<file path="src/rtl/wm_dist_monitor.sv">
// Periodic ranging scheduler: issues distChkEn requests, captures results or flags timeouts,
// smooths samples and drives a hysteresis near/far flag. Define WM_DIST_AVG_EN for the 4-tap average.
module wm_dist_monitor #(
    parameter int          PERIOD_MS  = 100,
    parameter int          TIMEOUT_MS = 60,
    parameter logic [7:0]  NEAR_TH    = 8'd20,
    parameter logic [7:0]  FAR_TH     = 8'd30
) (
    input  logic       clk,
    input  logic       rstn,
    input  logic       monEn,
    input  logic       clkCnt_1msEnd,
    input  logic       usDistEn,
    input  logic [7:0] usDist,
    output logic       distChkEn,
    output logic       distVld,
    output logic [7:0] distAvg,
    output logic       objNear,
    output logic       objNearChg,
    output logic       usTimeout,
    output logic       usErr
);

    localparam int MAXMS = (PERIOD_MS > TIMEOUT_MS) ? PERIOD_MS : TIMEOUT_MS;
    localparam int CW    = $clog2(MAXMS) + 1;
    localparam logic [CW-1:0] PER_LAST = CW'(PERIOD_MS - 1);
    localparam logic [CW-1:0] TO_LAST  = CW'(TIMEOUT_MS - 1);

    typedef enum logic [1:0] {S_IDLE, S_REQ, S_WAIT, S_HOLD} state_e;

    state_e          state_q, state_d;
    logic [CW-1:0]   cnt_q, cnt_d;
    logic            cap;
    logic [7:0]      avg;
    logic            distVld_q, objNear_q, objNearChg_q, usErr_q;

    always_ff @(posedge clk or negedge rstn) begin
        if (!rstn) begin
            state_q <= S_IDLE;
            cnt_q   <= '0;
        end else begin
            state_q <= state_d;
            cnt_q   <= cnt_d;
        end
    end

    always_comb begin
        state_d   = state_q;
        cnt_d     = cnt_q;
        cap       = 1'b0;
        usTimeout = 1'b0;
        if (!monEn) begin
            state_d = S_IDLE;
            cnt_d   = '0;
        end else begin
            case (state_q)
                S_IDLE: state_d = S_REQ;
                S_REQ: begin
                    cnt_d   = '0;
                    state_d = S_WAIT;
                end
                S_WAIT: begin
                    // A result arriving on the timeout tick takes priority over the timeout.
                    if (usDistEn) begin
                        cap     = 1'b1;
                        cnt_d   = '0;
                        state_d = S_HOLD;
                    end else if (clkCnt_1msEnd) begin
                        if (cnt_q == TO_LAST) begin
                            usTimeout = 1'b1;
                            cnt_d     = '0;
                            state_d   = S_HOLD;
                        end else begin
                            cnt_d = cnt_q + 1'b1;
                        end
                    end
                end
                S_HOLD: begin
                    if (clkCnt_1msEnd) begin
                        if (cnt_q == PER_LAST) begin
                            cnt_d   = '0;
                            state_d = S_REQ;
                        end else begin
                            cnt_d = cnt_q + 1'b1;
                        end
                    end
                end
                default: begin
                    state_d = S_IDLE;
                    cnt_d   = '0;
                end
            endcase
        end
    end

    assign distChkEn = (state_q == S_REQ);

`ifdef WM_DIST_AVG_EN
    logic [3:0][7:0] buf_q;
    logic            fill_q;
    logic [9:0]      sum;

    // An empty buffer is primed with the first sample so the average starts exact.
    always_ff @(posedge clk or negedge rstn) begin
        if (!rstn) begin
            buf_q  <= '0;
            fill_q <= 1'b0;
        end else if (cap) begin
            buf_q  <= fill_q ? {buf_q[2:0], usDist} : {4{usDist}};
            fill_q <= 1'b1;
        end else if (!monEn) begin
            fill_q <= 1'b0;
        end
    end

    always_comb begin
        sum = {2'b00, buf_q[0]} + {2'b00, buf_q[1]} + {2'b00, buf_q[2]} + {2'b00, buf_q[3]};
        avg = 8'(sum >> 2);
    end
`else
    logic [7:0] raw_q;

    always_ff @(posedge clk or negedge rstn) begin
        if (!rstn)    raw_q <= '0;
        else if (cap) raw_q <= usDist;
    end

    assign avg = raw_q;
`endif

    always_ff @(posedge clk or negedge rstn) begin
        if (!rstn) begin
            distVld_q    <= 1'b0;
            objNear_q    <= 1'b0;
            objNearChg_q <= 1'b0;
            usErr_q      <= 1'b0;
        end else begin
            distVld_q    <= cap;
            objNearChg_q <= 1'b0;
            if (distVld_q) begin
                if (!objNear_q && avg <= NEAR_TH) begin
                    objNear_q    <= 1'b1;
                    objNearChg_q <= 1'b1;
                end else if (objNear_q && avg >= FAR_TH) begin
                    objNear_q    <= 1'b0;
                    objNearChg_q <= 1'b1;
                end
            end
            if (cap)            usErr_q <= 1'b0;
            else if (usTimeout) usErr_q <= 1'b1;
        end
    end

    assign distVld    = distVld_q;
    assign distAvg    = avg;
    assign objNear    = objNear_q;
    assign objNearChg = objNearChg_q;
    assign usErr      = usErr_q;

endmodule

</file>
<file path="config.mk">
export PLATFORM = asap7
export DESIGN_NAME = wm_dist_monitor
export DESIGN_NICKNAME = d
export VERILOG_FILES = /design/src/rtl/wm_dist_monitor.sv
export SDC_FILE = /design/constraint.sdc
export NUM_CORES = 1
export LEC_CHECK = 0
export ABC_AREA = 1
export BUFFER_PORTS_ARGS = -buffer_cell BUFx2_ASAP7_75t_R
export CORE_MARGIN = 2
export CORE_UTILIZATION = 45
export CORNER = BC
export CTS_CLUSTER_SIZE = 25
export DETAILED_ROUTE_END_ITERATION = 10
export HOLD_SLACK_MARGIN = 15.0
export PLACE_DENSITY_LB_ADDON = 0.3
export SLEW_MARGIN = 20
export SYNTH_ARGS = -nofsm -noshare
export SYNTH_HDL_FRONTEND = slang
export SYNTH_SLANG_ARGS = --single-unit
export TNS_END_PERCENT = 100
</file>
<file path="constraint.sdc">
# times in ps, capacitances in fF
create_clock -name clk -period 234 [get_ports clk]
set_clock_uncertainty 15 [all_clocks]
set_input_delay 23.4 -clock clk [delete_from_list [all_inputs] [get_ports clk]]
set_output_delay 23.4 -clock clk [all_outputs]
set_load 0.5 [all_outputs]
</file>
==> out/summary.txt, run 1 <==
clock latency at the later pin of the worst-skew pair = 37 ps
routing usage on M3 = 8.98%
post-route ant nets = 0
clock group share of total power = 11.4%
worst slack after detailed placement = 35.7 ps
aggregate global routing overflow = 0
Initial Util = 47.0%
overall global routing resource usage = 4.36%
vias post-DR = 1464
CTS H-Tree Depth = 1
P&R area growth vs syn = 34.1%
Die Y-Extent = 10.7 µm
storage element area = 8.34 µm²
Arr. time, crit path = 188 ps
fmax = 4.41 GHz
cell area reported after detailed placement = 24.1 µm²
setup violation total in the final timing report = 0
cell count after synthesis = 148
Peak VDD IR = 3700 µV
area of combinational cells with multiple inputs = 9.97 µm²
maximum buffer depth of the clock tree = 2
cell type group with the largest total delay on the critical path = flip-flops
Clock transition at path regs = 29 ps
largest net degree at the start of global routing = 23
worst slew margin relative to its limit = 76.5%
Core Region = 42.7 µm²
Filler Cells Inserted = 238
Largest stage delay, worst path = 63 ps
routed length on M4 = 24 µm
cell repeated most along the worst path = INVx1_ASAP7_75t_R
Pwr Density = 21900 nW/µm²
vias in the first global route = 1462
HP Class = in -> reg
max-cap violation count = 0
fraction of power spent switching nets = 40.5%
async set-or-reset flop fraction in the synthesized netlist = 100%
global route hottest layer = M2
Combinational Power Share = 49.2%
synthesis-stage register bit count = 22
detailed-route wire length per cell = 1.37 µm
count of port buffers added during placement = 26
number of DRC markers after the initial detailed-route iteration = 40
Worst-Margin Slew = 75.3 ps
time the worst path needs with I/O delays and setup = 227 ps
register area share after synthesis = 41.6%
Nets = 246
total M3 wirelength after detailed routing = 194 µm
internal power = 0.350 mW
Buf/Inv on CP = 4
number of buffers created by CTS = 3
Total Routed Length = 384 µm
unrepaired setup endpoints after global routing = false
Post-Route Hold Slack = 18.1 ps
die span in x = 10.7 µm
capturing element type of the critical path = output pin
critical-path cell list = INVx4 > NOR2x1 > NAND2x1 > INVx1 > NAND3x1 > INVx1 > BUFx2
final number of hold-violating endpoints = 0
detailed-routing wirelength on M2 = 147 µm
smallest setup slack after layout = 7.48 ps
Total Power Consumption = 0.588 mW
number of clock sinks = 22
number of buffers added for setup after CTS = 0
type of the worst setup path = reg -> out
Final Max Tran Viols = 0
Reg power frac = 39.3%
fraction of the cycle the final worst path needs = 96.8%
Detail Placement HPWL = 298 µm
required arrival time at the worst endpoint = 196 ps
leakage power = 12.5 nW
fraction of layout cells with a size suffix above 1 = 36.2%
top-level I/O count = 27
clock tree from TritonCTS = built
cell area after synthesis = 20.0 µm²
clock tree root driver cell = BUFx2_ASAP7_75t_R
Unique masters post-synth = 26
Fin Setup TNS = 0 ps
# DRC = 0
standard-cell rows = 24
Crit Path Max Fanout = 4
number of optimization iterations in the first detailed-route pass = 2
status = finished clean
NetSw = 0.238 mW
startpoint class of the critical path = register
Synth warnings = 1
final weighted congestion of routability-driven global placement = 0.571
grt M4 use = 1.25%
die area = 114 µm²
global-route track usage on M2 = 9.10%
post-detailed-route via-to-cell ratio = 5.23
dominant synthesized flop cell = DFFASRHQNx1_ASAP7_75t_R
final antenna diode count = 0
total non-filler cell area in the finished layout = 26.9 µm²
post-synthesis average cell area = 0.135 µm²
Critical Path Slowest Stage Cell = DFFASRHQNx1_ASAP7_75t_R
first-pass GRT wire length = 647 µm
-- registers in the layout, indices dropped and copies added (netlist names) --
name / flops
distAvg: 8
objNear: 1
cnt_q: 8
distVld: 1
objNearChg: 1
usErr: 1
state_q: 2
-- synthesized netlist by cell type (3+ instances only) --
library cell	n	area share (%)
AND3x1_ASAP7_75t_R	3	1.3
AO21x1_ASAP7_75t_R	9	3.9
AOI21x1_ASAP7_75t_R	7	4.1
DFFASRHQNx1_ASAP7_75t_R	22	42
INVx1_ASAP7_75t_R	25	5.5
NAND2x1_ASAP7_75t_R	15	6.5
NAND3x1_ASAP7_75t_R	3	2.4
NOR2x1_ASAP7_75t_R	29	13
OAI21x1_ASAP7_75t_R	7	4.1
XOR2x2_ASAP7_75t_R	6	4.8
-- metal layers --
metal | vias to the layer above | share of wire [%]
M3 | 60 | 51
M4 | 18 | 6.3
M6 | 0 | 0
M1 | 594 | -
M2 | 792 | 38
M7 | - | 0
M5 | 0 | 4.7
-- worst paths after layout --
| path | start | to | slack (ps) | cells past startpoint |
|---|---|---|---|---|
| worst max-delay path | state_q[0] | usTimeout | 7 | 7 |
| worst min-delay path | usDist[2] | distAvg[2] | 18 | 5 |
| worst max register to register | state_q[0] | cnt_q[7] | 29 | 7 |
| worst min register to register | usErr | usErr | 25 | 1 |
| max in group asynchronous | rstn | state_q[0] | 161 | 5 |
| min in group asynchronous | rstn | objNear | 21 | 5 |
-- power groups by stage --
stage                     Clock (mW)  Combinational [mW]  Sequential [mW]
final                         0.0671               0.289            0.231
after global routing          0.0722               0.305            0.234
after CTS                     0.0683               0.291            0.231
after detailed placement           0               0.250            0.234
after global placement             0               0.247            0.233
after floorplan                    0               0.189            0.229
-- worst register-to-register path: stages, from the launching register on --
cell and delay (ps):
DFFASRHQNx1_ASAP7_75t_R 63, AOI21x1_ASAP7_75t_R 19, NOR2x1_ASAP7_75t_R 18, NOR2x2_ASAP7_75t_R 27
NOR2x2_ASAP7_75t_R 20, NAND2x1_ASAP7_75t_R 13, NAND2x1_ASAP7_75t_R 8, AOI21x1_ASAP7_75t_R 9
-- metrics by stage --
| step | std cells | util, % |
|---|---|---|
| floorplan | 169 | - |
| global placement | 242 | 56.5 |
| detailed placement | 242 | 56.5 |
| CTS | 280 | 63.0 |
| global route | 280 | 63.0 |
| finish | 280 | 63.0 |
-- area by class of cell --
type                    instances  share of cell area [%]
repair buffers                 62                    16.9
inverters                      29                    5.10
tie cells                      22                    3.58
well taps                      48                    5.21
flip-flops and latches         22                    31.0
clock buffers                   3                   0.813
multi-input cells              93                    37.1
clock inverters                 1                   0.271
-- layout by cell type (no fill, tap or decap), types with 2 or more instances in the layout --
master                    n
BUFx2_ASAP7_75t_R        63
DFFASRHQNx1_ASAP7_75t_R  22
AO21x1_ASAP7_75t_R        9
INVx3_ASAP7_75t_R         2
NOR2x2_ASAP7_75t_R        2
NAND2x1_ASAP7_75t_R      15
AOI21x1_ASAP7_75t_R       7
BUFx3_ASAP7_75t_R         2
NOR3x1_ASAP7_75t_R        2
INVx1_ASAP7_75t_R        25
NAND3x1_ASAP7_75t_R       3
XOR2x2_ASAP7_75t_R        6
AND3x1_ASAP7_75t_R        3
OAI21x1_ASAP7_75t_R       7
OA21x2_ASAP7_75t_R        2
TIEHIx1_ASAP7_75t_R      22
OR4x1_ASAP7_75t_R         2
NOR2x1_ASAP7_75t_R       29
INVx2_ASAP7_75t_R         2
-- cell families (layout without fill, tap and decap cells) --
logic type	after synthesis	count (layout)	share of synthesized area (%)
and+or+nand+nor	59	59	29.6
DFF	22	22	41.6
other	1	22	0.218
AOI/OAI and AO/OA	27	27	14.5
buffers and inverters	32	95	8.44
xor gates and xnor gates	7	7	5.67
-- what timing repair did --
| item | in CTS | in global routing |
|---|---|---|
| resized for setup | 0 | 0 |
| hold endpoints to repair | 34 | 0 |
| hold buffers | 34 | 0 |
No activity file was read; power rests on OpenSTA's default activity.
==> run 2: changes to the inputs <==
Settings changed: SETUP_SLACK_MARGIN set to 30.0.
==> out/summary.txt, run 2 (synthesis gave the netlist of run 1 again) <==
number of buffers created by CTS = 3
cell repeated most along the worst path = INVx1_ASAP7_75t_R
Peak VDD IR = 4060 µV
count of port buffers added during placement = 26
number of optimization iterations in the first detailed-route pass = 2
cell area reported after detailed placement = 24.1 µm²
most common library cell in the layout ignoring fill and taps = BUFx2_ASAP7_75t_R
leakage power = 14.5 nW
Crit Path Max Fanout = 2
fraction of layout cells with a size suffix above 1 = 41.4%
timing startpoint of the critical path = state_q[0]
time the worst path needs with I/O delays and setup = 206 ps
total non-filler cell area in the finished layout = 28.5 µm²
setup violation total in the final timing report = 0
clock tree from TritonCTS = built
startpoint of the lowest-slack hold path = usDist[1]
standard-cell rows = 24
final weighted congestion of routability-driven global placement = 0.571
Die Y-Extent = 10.7 µm
type of the worst setup path = reg -> out
maximum buffer depth of the clock tree = 2
largest net degree at the start of global routing = 23
CTS H-Tree Depth = 1
fraction of the cycle the final worst path needs = 88.1%
Final Max Tran Viols = 0
post-route ant nets = 0
Filler Cells Inserted = 225
Total Routed Length = 403 µm
Core Region = 42.7 µm²
number of clock sinks = 22
Critical Path Slowest Stage Cell = DFFASRHQNx1_ASAP7_75t_R
critical-path cell list = INVx4 > NOR2x2 > NAND2x1 > INVx1 > NAND3x1 > INVx1 > BUFx3
detailed-route wire length per cell = 1.36 µm
startpoint class of the critical path = register
Reg2Reg Launch Point = state_q[1]
detailed-routing wirelength on M2 = 151 µm
Worst-Margin Slew = 73.6 ps
aggregate global routing overflow = 0
final number of hold-violating endpoints = 0
vias post-DR = 1557
overall global routing resource usage = 4.55%
clock tree root driver cell = BUFx2_ASAP7_75t_R
vias in the first global route = 1529
die area = 114 µm²
capturing element type of the critical path = output pin
number of DRC markers after the initial detailed-route iteration = 31
max-cap violation count = 0
Fin Setup TNS = 0 ps
worst slew margin relative to its limit = 77.0%
Largest stage delay, worst path = 55 ps
most frequent cells in the layout = BUFx2_ASAP7_75t_R, NOR2x1_ASAP7_75t_R, INVx1_ASAP7_75t_R, DFFASRHQNx1_ASAP7_75t_R, TIEHIx1_ASAP7_75t_R
first-pass GRT wire length = 677 µm
required arrival time at the worst endpoint = 196 ps
unrepaired setup endpoints after global routing = true
final antenna diode count = 0
cell type group with the largest total delay on the critical path = flip-flops
clock latency at the later pin of the worst-skew pair = 36 ps
Arr. time, crit path = 168 ps
post-detailed-route via-to-cell ratio = 5.24
P&R area growth vs syn = 42.0%
top-level I/O count = 27
Clock transition at path regs = 30 ps
Initial Util = 47.0%
Pwr Density = 21800 nW/µm²
HP Class = in -> reg
Buf/Inv on CP = 4
status = finished clean
Nets = 263
routed length on M4 = 29 µm
Detail Placement HPWL = 298 µm
# DRC = 0
die span in x = 10.7 µm
fmax = 4.85 GHz
total M3 wirelength after detailed routing = 206 µm
[run 2: cell types whose count changed in the layout (fill, tap and decap cells not counted)]
cell                before  now
INVx2_ASAP7_75t_R        2    3
NOR2x1_ASAP7_75t_R      29   28
BUFx3_ASAP7_75t_R        2   20
BUFx2_ASAP7_75t_R       63   62
NOR2x2_ASAP7_75t_R       2    3
INVx1_ASAP7_75t_R       25   24
[run 2: routing by layer]
layer  vias up  GRT usage [%]  part of all wire, %
M2         847           9.67                   37
M6           0              0                    0
M1         628              -                    -
M7           -              0                    0
M3          66           9.36                   51
M5           0           1.70                  4.0
M4          16           1.29                  7.2
[run 2: worst reg2reg max path: cells and delay by family, from the launching register on]
kind	cells	stage delay, ps
flops	1	55
buf+inv	3	62
simple gates	3	56
compound gates	1	18
[run 2: final cells by class]
class	count	area [µm²]	share of cell area (%)
Sequential cell	22	8.34	29.3
Clock buffer	3	0.219	0.768
Multi-Input combinational cell	93	10.0	35.2
Tie cell	22	0.962	3.38
Tap cell	48	1.40	4.92
Inverter	29	1.39	4.87
Timing Repair Buffer	79	6.05	21.3
Clock inverter	1	0.0729	0.256
[run 2: timing repair]
item,4_1_cts,5_1_grt
gates resized for setup,1,2
setup buffers,13,4
endpoints found under the setup margin,1,6
endpoints found under the hold margin,34,0
pin swaps,2,5
hold buffers,34,0
[run 2: path summary, 6_finish.rpt]
path / endpoint / slack (ps) / cells past startpoint
worst max-delay path: usTimeout / 28 / 7
worst min-delay path: distAvg[1] / 18 / 5
worst max register to register: distAvg[5] / 28 / 7
worst min register to register: usErr / 25 / 1
max in group asynchronous: cnt_q[0] / 162 / 5
min in group asynchronous: distVld / 21 / 5
[run 2: per-stage QoR]
step | utilization [%] | setup slack [ps] | power, mW | hold WS, ps | cells
detailed placement | 56.5 | 35.7 | 0.484 | 20.0 | 242
global route | 66.7 | 20.5 | 0.645 | 16.6 | 297
finish | 66.7 | 27.9 | 0.620 | 17.9 | 297
global placement | 56.5 | 39.7 | 0.479 | 19.8 | 242
floorplan | - | 44.5 | 0.418 | -8.50 | 169
CTS | 65.7 | 26.1 | 0.611 | 16.3 | 293
[run 2: power by group]
group / internal (mW) / switching, mW / total [mW]
Sequential: 0.177 / 0.0437 / 0.220
Clock: 0.0201 / 0.0468 / 0.0669
Combinational: 0.176 / 0.156 / 0.332
